File: config.mk
export PLATFORM = asap7
export DESIGN_NAME = lsu_ctrl_flat
export DESIGN_NICKNAME = d
export VERILOG_FILES = /design/src/rtl/lsu_ctrl_if.sv /design/src/rtl/lsu_ctrl.sv /design/src/flat_wrapper.sv
export SDC_FILE = /design/constraint.sdc
export NUM_CORES = 1
export LEC_CHECK = 0
export BUFFER_PORTS_ARGS = -buffer_cell BUFx2_ASAP7_75t_R
export CAP_MARGIN = 0
export CORE_MARGIN = 1
export CORE_UTILIZATION = 45
export CORNER = TC
export CTS_CLUSTER_DIAMETER = 5
export DETAILED_ROUTE_END_ITERATION = 6
export PLACE_DENSITY = 0.7
export SLEW_MARGIN = 20
export SYNTH_ARGS = -nofsm -noshare
export SYNTH_HDL_FRONTEND = slang
export SYNTH_SLANG_ARGS = --single-unit
File: constraint.sdc
# times in ps, capacitances in fF
create_clock -name i_clk -period 368 [get_ports i_clk]
set_input_delay 36.8 -clock i_clk [delete_from_list [all_inputs] [get_ports i_clk]]
set_output_delay 36.8 -clock i_clk [all_outputs]
set_load 10 [all_outputs]
File: src/rtl/lsu_ctrl_if.sv
// rtl/lsu_ctrl_if.sv - request/response and data-memory signal bundle for lsu_ctrl
interface lsu_ctrl_if;
  logic        req_valid;
  logic        req_ready;
  logic        req_we;
  logic [1:0]  req_size;
  logic        req_unsigned;
  logic [31:0] req_addr;
  logic [31:0] req_wdata;
  logic        resp_valid;
  logic [31:0] resp_rdata;
  logic        resp_err;
  logic        mem_we;
  logic [31:0] mem_addr;
  logic [31:0] mem_wdata;
  logic [31:0] mem_rdata;

  modport slave (
    input  req_valid, req_we, req_size, req_unsigned, req_addr, req_wdata, mem_rdata,
    output req_ready, resp_valid, resp_rdata, resp_err, mem_we, mem_addr, mem_wdata
  );

  modport master (
    output req_valid, req_we, req_size, req_unsigned, req_addr, req_wdata, mem_rdata,
    input  req_ready, resp_valid, resp_rdata, resp_err, mem_we, mem_addr, mem_wdata
  );
endinterface

File: src/rtl/lsu_ctrl.sv
// rtl/lsu_ctrl.sv - load/store controller: sub-word extension on loads, read-modify-write for sub-word stores
module lsu_ctrl #(
  parameter bit MISALIGN_TRAP = 1'b1
) (
  input  logic       i_clk,
  input  logic       i_rst_n,
  lsu_ctrl_if.slave  bus
);

  typedef enum logic [1:0] {S_IDLE, S_RD, S_WR, S_DONE} state_t;

  state_t      r_state;
  state_t      w_next;
  logic        r_we;
  logic [1:0]  r_size;
  logic        r_uns;
  logic [31:0] r_addr;
  logic [31:0] r_wdata;
  logic [31:0] r_merge;
  logic [31:0] r_rdata;
  logic        r_err;

  logic        w_accept;
  logic        w_misalign;
  logic        w_err_req;
  logic [1:0]  w_size_eff;
  logic [31:0] w_addr_eff;
  logic [31:0] w_addr_word;
  logic [7:0]  w_byte;
  logic [15:0] w_half;
  logic [31:0] w_load_ext;
  logic [31:0] w_merged;

  assign bus.req_ready  = (r_state == S_IDLE) && i_rst_n;
  assign bus.resp_valid = (r_state == S_DONE);
  assign bus.resp_rdata = r_rdata;
  assign bus.resp_err   = r_err;

  assign w_accept    = bus.req_valid && bus.req_ready;
  assign w_misalign  = (bus.req_size == 2'b11) ||
                       (bus.req_size == 2'b01 && bus.req_addr[0]) ||
                       (bus.req_size == 2'b10 && (bus.req_addr[1:0] != 2'b00));
  assign w_err_req   = MISALIGN_TRAP && w_misalign;
  assign w_addr_word = {r_addr[31:2], 2'b00};

  // Without trapping, reserved size degrades to a word and low address bits are masked.
  always_comb begin
    w_size_eff = (bus.req_size == 2'b11) ? 2'b10 : bus.req_size;
    case (w_size_eff)
      2'b00:   w_addr_eff = bus.req_addr;
      2'b01:   w_addr_eff = {bus.req_addr[31:1], 1'b0};
      default: w_addr_eff = {bus.req_addr[31:2], 2'b00};
    endcase
  end

  always_comb begin
    case (r_addr[1:0])
      2'b00:   w_byte = bus.mem_rdata[7:0];
      2'b01:   w_byte = bus.mem_rdata[15:8];
      2'b10:   w_byte = bus.mem_rdata[23:16];
      default: w_byte = bus.mem_rdata[31:24];
    endcase
    w_half = r_addr[1] ? bus.mem_rdata[31:16] : bus.mem_rdata[15:0];
    case (r_size)
      2'b00:   w_load_ext = {{24{~r_uns & w_byte[7]}}, w_byte};
      2'b01:   w_load_ext = {{16{~r_uns & w_half[15]}}, w_half};
      default: w_load_ext = bus.mem_rdata;
    endcase
    w_merged = r_merge;
    case (r_size)
      2'b00: begin
        case (r_addr[1:0])
          2'b00:   w_merged[7:0]   = r_wdata[7:0];
          2'b01:   w_merged[15:8]  = r_wdata[7:0];
          2'b10:   w_merged[23:16] = r_wdata[7:0];
          default: w_merged[31:24] = r_wdata[7:0];
        endcase
      end
      2'b01: begin
        if (r_addr[1]) w_merged[31:16] = r_wdata[15:0];
        else           w_merged[15:0]  = r_wdata[15:0];
      end
      default: w_merged = r_wdata;
    endcase
  end

  always_ff @(posedge i_clk or negedge i_rst_n) begin
    if (!i_rst_n) r_state <= S_IDLE;
    else          r_state <= w_next;
  end

  // mem_we is decoded from state so a reset mid-write kills it immediately.
  always_comb begin
    w_next        = r_state;
    bus.mem_we    = 1'b0;
    bus.mem_addr  = 32'h0;
    bus.mem_wdata = 32'h0;
    case (r_state)
      S_IDLE: begin
        if (w_accept) begin
          if (w_err_req)                 w_next = S_DONE;
          else if (!bus.req_we)          w_next = S_RD;
          else if (w_size_eff == 2'b10)  w_next = S_WR;
          else                           w_next = S_RD;
        end
      end
      S_RD: begin
        bus.mem_addr = w_addr_word;
        w_next       = r_we ? S_WR : S_DONE;
      end
      S_WR: begin
        bus.mem_we    = 1'b1;
        bus.mem_addr  = w_addr_word;
        bus.mem_wdata = w_merged;
        w_next        = S_DONE;
      end
      S_DONE:  w_next = S_IDLE;
      default: w_next = S_IDLE;
    endcase
  end

  always_ff @(posedge i_clk or negedge i_rst_n) begin
    if (!i_rst_n) begin
      r_we    <= 1'b0;
      r_size  <= 2'b00;
      r_uns   <= 1'b0;
      r_addr  <= 32'h0;
      r_wdata <= 32'h0;
      r_merge <= 32'h0;
      r_rdata <= 32'h0;
      r_err   <= 1'b0;
    end else begin
      case (r_state)
        S_IDLE: begin
          if (w_accept) begin
            r_we    <= bus.req_we;
            r_size  <= w_size_eff;
            r_uns   <= bus.req_unsigned;
            r_addr  <= w_addr_eff;
            r_wdata <= bus.req_wdata;
            if (w_err_req) begin
              r_err   <= 1'b1;
              r_rdata <= 32'h0;
            end
          end
        end
        S_RD: begin
          if (r_we) begin
            r_merge <= bus.mem_rdata;
          end else begin
            r_rdata <= w_load_ext;
            r_err   <= 1'b0;
          end
        end
        S_WR: begin
          r_rdata <= 32'h0;
          r_err   <= 1'b0;
        end
        default: ;
      endcase
    end
  end

endmodule

File: src/flat_wrapper.sv
// flat-port wrapper written by rule: the top's interface ports become plain ports
module lsu_ctrl_flat 
#(
  parameter bit MISALIGN_TRAP = 1'b1
)
  (i_clk, i_rst_n, bus_req_valid, bus_req_we, bus_req_size, bus_req_unsigned, bus_req_addr, bus_req_wdata, bus_mem_rdata, bus_req_ready, bus_resp_valid, bus_resp_rdata, bus_resp_err, bus_mem_we, bus_mem_addr, bus_mem_wdata);
  lsu_ctrl_if bus_i ();
  input  logic i_clk;
  input  logic i_rst_n;
  input wire logic [$bits(bus_i.req_valid)-1:0] bus_req_valid;
  input wire logic [$bits(bus_i.req_we)-1:0] bus_req_we;
  input wire logic [$bits(bus_i.req_size)-1:0] bus_req_size;
  input wire logic [$bits(bus_i.req_unsigned)-1:0] bus_req_unsigned;
  input wire logic [$bits(bus_i.req_addr)-1:0] bus_req_addr;
  input wire logic [$bits(bus_i.req_wdata)-1:0] bus_req_wdata;
  input wire logic [$bits(bus_i.mem_rdata)-1:0] bus_mem_rdata;
  output wire logic [$bits(bus_i.req_ready)-1:0] bus_req_ready;
  output wire logic [$bits(bus_i.resp_valid)-1:0] bus_resp_valid;
  output wire logic [$bits(bus_i.resp_rdata)-1:0] bus_resp_rdata;
  output wire logic [$bits(bus_i.resp_err)-1:0] bus_resp_err;
  output wire logic [$bits(bus_i.mem_we)-1:0] bus_mem_we;
  output wire logic [$bits(bus_i.mem_addr)-1:0] bus_mem_addr;
  output wire logic [$bits(bus_i.mem_wdata)-1:0] bus_mem_wdata;
  assign bus_i.req_valid = bus_req_valid;
  assign bus_i.req_we = bus_req_we;
  assign bus_i.req_size = bus_req_size;
  assign bus_i.req_unsigned = bus_req_unsigned;
  assign bus_i.req_addr = bus_req_addr;
  assign bus_i.req_wdata = bus_req_wdata;
  assign bus_i.mem_rdata = bus_mem_rdata;
  assign bus_req_ready = bus_i.req_ready;
  assign bus_resp_valid = bus_i.resp_valid;
  assign bus_resp_rdata = bus_i.resp_rdata;
  assign bus_resp_err = bus_i.resp_err;
  assign bus_mem_we = bus_i.mem_we;
  assign bus_mem_addr = bus_i.mem_addr;
  assign bus_mem_wdata = bus_i.mem_wdata;
  lsu_ctrl #(.MISALIGN_TRAP(MISALIGN_TRAP)) u_core (.i_clk(i_clk), .i_rst_n(i_rst_n), .bus(bus_i));
endmodule
==> impl_metrics.csv, run 1 <==
group,metric,value,unit
critical_path,cpLargestDelayFamily,"buffers and inverters",
layout,design_area,152,sq um
floorplanning,die_h,17.3,microns
layout,syn_to_final_growth,44.6,%
critical_path,cp-end-kind,"output port",
floorplanning,dieArea,298,sq um
layout,fin_nets,1354,
placed_design,place_inst,1130,
drt,routed_wl,2980,microns
layout,layout-drive-gt1-share,45.2,%
grt,grt_use_total,11.9,%
layout,n_antenna_cell,0,
critical_path,critPathSlowestCell,"DFFASRHQNx1",
drt,first_iter_violations,349,
timing,drv_slew,0,
critical_path,path_max_fanout,8,
yosys,ys_seq_elements,135,
drt,drtPass1Iterations,4,
grt,grt_overflow,0,
drt,ant_nets,0,
drt,drcViolationCount,0,
timing,fmax,2720,MHz
timing,period_needed,367,ps
floorplanning,start_util,45.6,%
critical_path,path_buf_inv,3,
critical_path,critPathKind,"flip-flop to output port",
critical_path,crit_path_max_incr_delay,75,ps
placed_design,io_buffers,200,
layout,final_cells,1375,
hold_path,holdCritPathClass,"input pin to async pin",
critical_path,arrival,330,ps
power_and_ir_drop,total_power,3.37,mW
yosys,yosys_warnings,1,
critical_path,cp_num_cells,6,
critical_path,path_cells,"BUFx10 > BUFx12f > AOI21x1 > OA222x2 > NOR2x1 > BUFx6f",
power_and_ir_drop,powerDensity,22200,nW/um^2
outcome,status,"complete, no violations",
power_and_ir_drop,vdd_drop_max,0.00697,V
yosys,synth_top_area_share,48.8,%
yosys,synth-main-ff-cell,"DFFASRHQNx1",
timing,finClkSkew,4.93,ps
clock_network,cts_buffers,17,
floorplanning,num_rows,56,
yosys,ys_top_cells_by_area,"DFFASRHQNx1 (49%), NOR2x1 (11%), AO21x1 (9.8%)",
clock_network,clock_latency,84,ps
yosys,synth_seq_area_share,48.8,%
clock_network,cts_max_level,4,
yosys,async_flop_share,100,%
yosys,avgSynthCellArea,0.146,sq um
placed_design,gp_congestion,0.575,
placed_design,postPlaceCellArea,127,sq um
yosys,syn_area,105,sq um
flow_run,drv_cap,0,
yosys,synth_area_leader_cell,"DFFASRHQNx1",
grt,grt_pass1_wl,4490,microns
timing,max_slew_margin,46.0,%
timing,setup_viol,0,
critical_path,reg2reg_depth,7,
grt,grt_max_degree,89,
yosys,synth.most_common_cell,"DFFASRHQNx1",
grt,first_global_vias,8377,
timing,finalCritPeriodShare,99.8,%
timing,finalHoldViolations,0,
timing,rsz0062_at_grt,"yes",
floorplanning,io_pins,203,
drt,vias,9388,
timing,tightest_slew,173,ps
clock_network,clk_pin_slew,15,ps
layout,fillers,1238,
clock_network,cts_tree,"built",
yosys,syn_inst,718,
power_and_ir_drop,leakage,116,nW
yosys,yosysUniqueCellTypes,33,
placed_design,dp_hpwl,2080,microns
drt,viasPerCell,6.83,
drt,wire_per_inst,2.17,microns
clock_network,cts.sink_count,135,
floorplanning,die_x,17.3,microns
clock_network,clock_path_buffers,2,
critical_path,worst_setup_path_start_kind,"flip-flop",
yosys,synth_common_cells,"DFFASRHQNx1 (135), NOR2x1 (127), AO21x1 (118)",
layout,final_util,65.9,%
floorplanning,core,230,sq um
clock_network,root_buffer,"BUFx4",
critical_path,crit_required,331,ps
-- metrics by stage --
stage	hold slack (ps)	setup slack (ps)	TNS, ps
2_1_floorplan	15.6	61.7	0
5_1_grt	0.896	-8.36	-83.0
4_1_cts	0.144	0.215	0
3_5_place_dp	61.7	37.1	0
6_report	1.63	0.772	0
3_3_place_gp	61.3	43.9	0
-- flip-flops by register name, summed over array words and instances, names as in the netlist --
register / cells
u_core.bus.resp_err: 1
u_core.bus.resp_rdata: 32
u_core.r_addr: 32
u_core.r_merge: 32
u_core.r_size: 2
u_core.r_state: 2
u_core.r_uns: 1
u_core.r_wdata: 32
u_core.r_we: 1
-- routing by layer --
metal | wire (microns) | track usage, %
M7 | 0 | 0
M6 | 0 | 0
M5 | 91 | 3.31
M4 | 375 | 3.95
M3 | 1460 | 23.7
M2 | 1060 | 27.4
-- where the power goes --
group | switching, mW | internal, mW
sequential | 0.179 | 0.702
combinational | 1.22 | 0.827
clock | 0.183 | 0.254
-- cells in the final DEF, fill, tap and decap left out, types with 32 or more instances in the layout --
master       netlist  layout
INVx1             56      53
AO21x1           118     115
NOR2x1           127     127
BUFx6f             2      41
TIEHIx1            1     135
BUFx3             10      39
AO221x1           32      32
BUFx2             44     346
DFFASRHQNx1      135     135
NAND2x1           43      41
-- logic make-up after synthesis --
kind of cell | count (synthesis) | share of synthesized area (%)
other | 2 | 0.0834
buffers and inverters | 114 | 6.64
DFF | 135 | 48.8
and+or+nand+nor | 230 | 19.3
AOI/OAI and AO/OA | 237 | 25.2
-- what timing repair did --
action / in CTS / in global routing
resized for setup: 55 / 86
endpoints found under the hold margin: 124 / 2
setup buffers: 13 / 8
pin swaps: 1 / 17
hold buffers: 187 / 2
setup endpoints to repair: 53 / 53
cloned: 2 / 2
-- worst paths after layout --
| kind | from | end | slack (ps) |
|---|---|---|---|
| worst max-delay path | u_core.r_addr[1] | bus_mem_wdata[22] | 0.8 |
| worst min-delay path | i_rst_n | u_core.bus.resp_rdata[30] | 2 |
| worst max register to register | u_core.r_addr[1] | u_core.bus.resp_rdata[21] | 53 |
| worst min register to register | u_core.r_wdata[26] | u_core.r_wdata[26] | 69 |
| max in group asynchronous | i_rst_n | u_core.r_wdata[1] | 301 |
| min in group i_clk | bus_req_addr[0] | u_core.r_addr[0] | 3 |
-- worst min-delay path, stage by stage --
cell,delay [ps]
BUFx2,13
BUFx4,26
BUFx6f,47
-- area by class of cell --
type | instances | area, sq um | share of cell area [%]
Multi-Input combinational cell | 468 | 47.4 | 31.2
Tap cell | 112 | 3.27 | 2.15
Sequential cell | 135 | 51.2 | 33.7
Tie cell | 137 | 5.99 | 3.95
Timing Repair Buffer | 434 | 36.0 | 23.8
Inverter | 58 | 2.70 | 1.78
Clock inverter | 8 | 0.758 | 0.500
Clock buffer | 23 | 4.37 | 2.88
Note: power is estimated with default switching activity, not from simulation.
==> run 2: changes to the inputs <==
--- a/config.mk
+++ b/config.mk
@@ -10,6 +10,7 @@
 export CORE_MARGIN = 1
 export CORE_UTILIZATION = 45
 export CORNER = TC
+export CTS_BUF_LIST = BUFx2_ASAP7_75t_R BUFx4_ASAP7_75t_R BUFx8_ASAP7_75t_R
 export CTS_CLUSTER_DIAMETER = 5
 export DETAILED_ROUTE_END_ITERATION = 6
 export PLACE_DENSITY = 0.7
==> run 2 against run 1 <==
  * The flow now finishes with violations (negative hold slack)
  * Setup slack improved by 1.4 ps
  * Sequential share of layout area rose by 0.75 points
  * Cell count fell by 1.6%
  * Routed wire length fell by 2.6%
  * Worst hold slack got worse by 9.6 ps
  * Largest power group unchanged
==> impl_metrics.csv, run 2 (synthesis gave the netlist of run 1 again) <==
group,metric,value,unit
critical_path,path_max_fanout,8,
timing,max_slew_margin,46.5,%
clock_network,cts_buffers,17,
critical_path,critPathKind,"flip-flop to output port",
grt,grt_max_degree,89,
drt,wire_per_inst,2.14,microns
drt,wl_m3,1410,microns
floorplanning,die_h,17.3,microns
grt,grt_overflow,0,
floorplanning,dieArea,298,sq um
floorplanning,core,230,sq um
clock_network,cts.sink_count,135,
clock_network,clk_pin_slew,17,ps
floorplanning,start_util,45.6,%
timing,fmax,2730,MHz
timing,whs,-7.94,ps
clock_network,cts_max_level,4,
layout,design_area,148,sq um
layout,layout_common_cells,"BUFx2 (338), DFFASRHQNx1 (135), TIEHIx1 (135), NOR2x1 (127), AO21x1 (116)",
outcome,status,"complete, but fails checks",
placed_design,dp_hpwl,2080,microns
timing,setup_viol,0,
layout,layout-drive-gt1-share,44.2,%
drt,drtPass1Iterations,4,
timing,finClkSkew,4.26,ps
drt,routed_wl,2900,microns
layout,fin_nets,1332,
critical_path,reg2reg_slack,39,ps
timing,period_needed,366,ps
placed_design,gp_congestion,0.575,
clock_network,cts_tree,"built",
clock_network,root_buffer,"BUFx4",
drt,wl_m2,1030,microns
critical_path,worst_setup_path_start_kind,"flip-flop",
grt,grt_pass1_wl,4360,microns
timing,finalCritPeriodShare,99.4,%
critical_path,r2r_end,"u_core.bus.resp_rdata[21]",
placed_design,dp_slack,37.1,ps
layout,n_antenna_cell,0,
critical_path,crit_required,331,ps
grt,grt_use_total,11.5,%
drt,ant_nets,0,
drt,drcViolationCount,0,
critical_path,reg2reg_depth,8,
drt,vias,9145,
timing,setup_slack,2.13,ps
critical_path,worstReg2RegStart,"u_core.r_addr[1]",
timing,fin_setup_tns,0,ps
layout,mostFrequentLayoutCell,"BUFx2",
clock_network,clock_path_buffers,2,
floorplanning,num_rows,56,
placed_design,postPlaceCellArea,127,sq um
timing,drv_slew,0,
floorplanning,io_pins,203,
power_and_ir_drop,leakage,111,nW
drt,first_iter_violations,351,
placed_design,io_buffers,200,
timing,rsz0062_at_grt,"yes",
grt,first_global_vias,8181,
power_and_ir_drop,vdd_drop_max,0.00628,V
timing,finalHoldViolations,5,
critical_path,cp-end-kind,"output port",
layout,syn_to_final_growth,41.4,%
flow_run,drv_cap,0,
power_and_ir_drop,powerDensity,21900,nW/um^2
drt,viasPerCell,6.76,
drt,wl_m4,349,microns
timing,tightest_slew,171,ps
clock_network,clock_latency,80,ps
power_and_ir_drop,total_power,3.25,mW
critical_path,arrival,329,ps
hold_path,holdCritPathClass,"input pin to async pin",
floorplanning,die_x,17.3,microns
outcome,violations,"negative hold slack",
-- run 2: cell count changes in the layout (fill, tap and decap cells not counted) --
cell and change:
BUFx10 -18, BUFx4f +10, BUFx2 -8, BUFx8 +16, AND2x4 +1, AO21x2 -1
BUFx3 -8, INVx2 +4, AND2x6 -1, AO21x1 +1, BUFx6f -16, INVx3 -1
INVx4 -1
-- run 2: worst max-delay path: stages, from the launching register on --
cell and delay [ps]:
DFFASRHQNx1 76, BUFx10 35, BUFx12f 18, AOI21x1 32, OA222x2 43, NOR2x1 13, BUFx6f 27
-- run 2: how the worst max path moves through the flow --
stage | startpoint | to | slack, ps | cells after the start
after floorplan | u_core.r_size[0] | bus_mem_wdata[6] | 62 | 7
after global placement | u_core.r_addr[1] | u_core.bus.resp_rdata[30] | 44 | 6
after detailed placement | u_core.r_addr[1] | u_core.bus.resp_rdata[21] | 37 | 6
after CTS | u_core.r_addr[1] | bus_mem_wdata[14] | -0.1 | 7
after global routing | u_core.r_addr[1] | bus_mem_wdata[22] | -5 | 6
final | u_core.r_addr[1] | bus_mem_wdata[22] | 2 | 6
-- run 2: layout make-up --
cell class | instances | area (sq um)
inverter | 58 | 2.65
tie | 137 | 5.99
tap | 112 | 3.27
multi-input combinational | 468 | 47.3
fill | 1244 | 81.9
timing repair buffer | 412 | 33.6
clock inverter | 10 | 0.875
sequential | 135 | 51.2
clock buffer | 21 | 3.50
-- run 2: where the power goes --
| group | leakage [nW] | total [mW] | switching [mW] | internal [mW] |
|---|---|---|---|---|
| Combinational | 82.5 | 2.00 | 1.21 | 0.789 |
| Sequential | 22.3 | 0.877 | 0.176 | 0.701 |
| Clock | 5.75 | 0.369 | 0.176 | 0.194 |
| Total | 110 | 3.25 | 1.57 | 1.68 |
-- run 2: metal layers --
layer  vias to the layer above  share of wire, %  track usage (%)
M3                         727                49             23.0
M4                         106                12             3.74
M6                           0                 0                0
M5                           0               3.6             3.53
M1                        3374                 -                -
M7                           -                 0                0
M2                        4938                36             26.6
-- run 2: timing repair --
| item | in CTS | in global routing |
|---|---|---|
| cloned | 2 | 1 |
| endpoints found under the setup margin | 53 | 33 |
| resized for setup | 47 | 62 |
| endpoints found under the hold margin | 115 | 11 |
| pin swaps | 2 | 8 |
| hold buffers | 159 | 11 |
| setup buffers | 11 | 8 |
-- run 2: stage by stage --
stage          utilization (%)  std cells
4_1_cts                   62.9       1333
5_1_grt                   64.4       1353
3_5_place_dp              55.0       1130
2_1_floorplan                -        853
6_report                  64.4       1353
3_3_place_gp              55.0       1130
==> run 3: changes to the inputs <==
--- a/config.mk
+++ b/config.mk
@@ -13,7 +13,7 @@
 export CTS_BUF_LIST = BUFx2_ASAP7_75t_R BUFx4_ASAP7_75t_R BUFx8_ASAP7_75t_R
 export CTS_CLUSTER_DIAMETER = 5
 export DETAILED_ROUTE_END_ITERATION = 6
-export PLACE_DENSITY = 0.7
+export PLACE_DENSITY = 0.76
 export SLEW_MARGIN = 20
 export SYNTH_ARGS = -nofsm -noshare
 export SYNTH_HDL_FRONTEND = slang
==> run 3 against run 2 <==
  * The flow now finishes without violations
  * Worst hold slack gained 12 ps
  * Maximum frequency about the same
  * Clock skew decreased by 0.097 ps
  * Global-route usage grew 0.16 points
  * Power up 0.43%
  * First-iteration DRC count decreased by 9.4%
==> impl_metrics.csv, run 3 (synthesis gave the netlist of run 1 again) <==
group,metric,value,unit
power_and_ir_drop,leakage,109,nW
floorplanning,die_h,17.3,microns
drt,drtPass1Iterations,4,
timing,whs,4.20,ps
clock_network,cts_buffers,17,
power_and_ir_drop,power_frac_clock,11.3,%
hold_path,holdCritPathClass,"input pin to flip-flop",
layout,fin_nets,1318,
timing,drv_slew,0,
power_and_ir_drop,internal_power,1.69,mW
power_and_ir_drop,p_comb_share,61.7,%
timing,finalCritPeriodShare,99.5,%
timing,rsz0062_at_grt,"yes",
timing,finalHoldViolations,0,
floorplanning,start_util,45.6,%
timing,tightest_slew,218,ps
drt,routed_wl,2960,microns
timing,setup_viol,0,
timing,finClkSkew,4.17,ps
layout,n_antenna_cell,0,
floorplanning,dieArea,298,sq um
layout,fillers,1157,
drt,wl_m4,430,microns
drt,wire_per_inst,2.21,microns
layout,syn_to_final_growth,40.6,%
clock_network,clock_path_buffers,2,
flow_run,drv_cap,0,
drt,vias,9320,
layout,final_util,64.1,%
grt,grt_overflow,0,
drt,first_iter_violations,318,
clock_network,cts_max_level,4,
outcome,status,"complete, no violations",
critical_path,worst_setup_path_start_kind,"flip-flop",
grt,grt_max_degree,136,
timing,period_needed,366,ps
critical_path,path_max_fanout,31,
floorplanning,num_rows,56,
critical_path,arrival,329,ps
power_and_ir_drop,powerDensity,22100,nW/um^2
placed_design,dp_hpwl,2060,microns
clock_network,clk_pin_slew,18,ps
placed_design,io_buffers,200,
placed_design,gp_congestion,0.590,
drt,ant_nets,0,
floorplanning,core,230,sq um
grt,first_global_vias,8355,
drt,wl_m2,1020,microns
grt,grt_pass1_wl,4440,microns
clock_network,clock_latency,78,ps
power_and_ir_drop,vdd_drop_max,0.00671,V
critical_path,crit_required,331,ps
timing,fmax,2730,MHz
clock_network,cts.sink_count,135,
power_and_ir_drop,swShare,48.3,%
grt,grt_use_total,11.7,%
timing,max_slew_margin,31.8,%
floorplanning,die_x,17.3,microns
critical_path,critPathKind,"flip-flop to output port",
clock_network,root_buffer,"BUFx4",
drt,viasPerCell,6.96,
layout,mostFrequentLayoutCell,"BUFx2",
layout,layout-drive-gt1-share,44.0,%
floorplanning,io_pins,203,
critical_path,cp-end-kind,"output port",
power_and_ir_drop,switching_power,1.58,mW
drt,drcViolationCount,0,
power_and_ir_drop,pwr-share-seq,27.0,%
layout,layout_common_cells,"BUFx2 (313), DFFASRHQNx1 (135), TIEHIx1 (135), NOR2x1 (121), AO21x1 (116)",
drt,wl_m3,1410,microns
clock_network,cts_tree,"built",
run 3: power groups by stage:
| stage | registers (mW) | logic (mW) | clock network (mW) |
|---|---|---|---|
| after floorplan | 0.845 | 1.53 | 0 |
| final | 0.880 | 2.01 | 0.370 |
| after global routing | 0.889 | 2.07 | 0.386 |
| after global placement | 0.882 | 1.79 | 0 |
| after detailed placement | 0.878 | 1.81 | 0 |
| after CTS | 0.875 | 1.90 | 0.370 |
run 3: path summary, 6_finish.rpt:
kind                       slack (ps)  cells after the start                         to                from
max                                 2                      7           bus_mem_addr[21]   u_core.r_state[0]
max reg2reg                        44                      7  u_core.bus.resp_rdata[17]    u_core.r_addr[1]
max in group asynchronous         278                      3         u_core.r_merge[19]             i_rst_n
min reg2reg                        69                      2         u_core.r_wdata[27]  u_core.r_wdata[27]
min in group asynchronous           6                      3           u_core.r_addr[5]             i_rst_n
min                                 4                      3         u_core.r_merge[30]   bus_mem_rdata[30]
run 3: per-layer routing:
metal | track usage (%) | vias to the layer above | share of wire [%]
M7 | 0 | - | 0
M6 | 0 | 0 | 0
M5 | 3.21 | 0 | 3.1
M4 | 4.38 | 103 | 15
M3 | 22.4 | 839 | 48
M2 | 27.9 | 5032 | 35
M1 | - | 3346 | -
run 3: cell type report:
cell class                 instances  area (sq um)  share of cell area, %
clock buffer                      21          3.50                   2.37
clock inverter                    11         0.889                  0.603
inverter                          58          2.65                   1.80
multi-input combinational        467          47.5                   32.2
sequential                       135          51.2                   34.7
tap                              112          3.27                   2.21
tie                              137          5.99                   4.06
timing repair buffer             399          32.6                   22.1
run 3: critical path, cell delays in order, from the launching register on:
cell,delay [ps]
DFFASRHQNx1,65
BUFx6f,26
INVx1,13
NAND2x1,17
AND2x2,27
BUFx12f,24
NOR2x1,23
BUFx3,34
run 3: metrics by stage:
step           total power, mW  TNS (ps)  cell area (sq um)  cells  setup slack [ps]
2_1_floorplan             2.38         0                111    853              61.7
3_3_place_gp              2.67         0                126   1127              46.9
3_5_place_dp              2.69         0                126   1127              41.9
4_1_cts                   3.14         0                144   1327             0.383
5_1_grt                   3.35     -99.4                148   1340             -11.3
6_report                  3.26         0                148   1340              1.85
run 3: repair_timing:
| action | in CTS | in global routing |
|---|---|---|
| cloned | 1 | 0 |
| endpoints found under the setup margin | 59 | 62 |
| pin swaps | 1 | 5 |
| setup buffers | 10 | 8 |
| hold buffers | 157 | 5 |
| endpoints found under the hold margin | 115 | 14 |
| gates resized for setup | 39 | 88 |
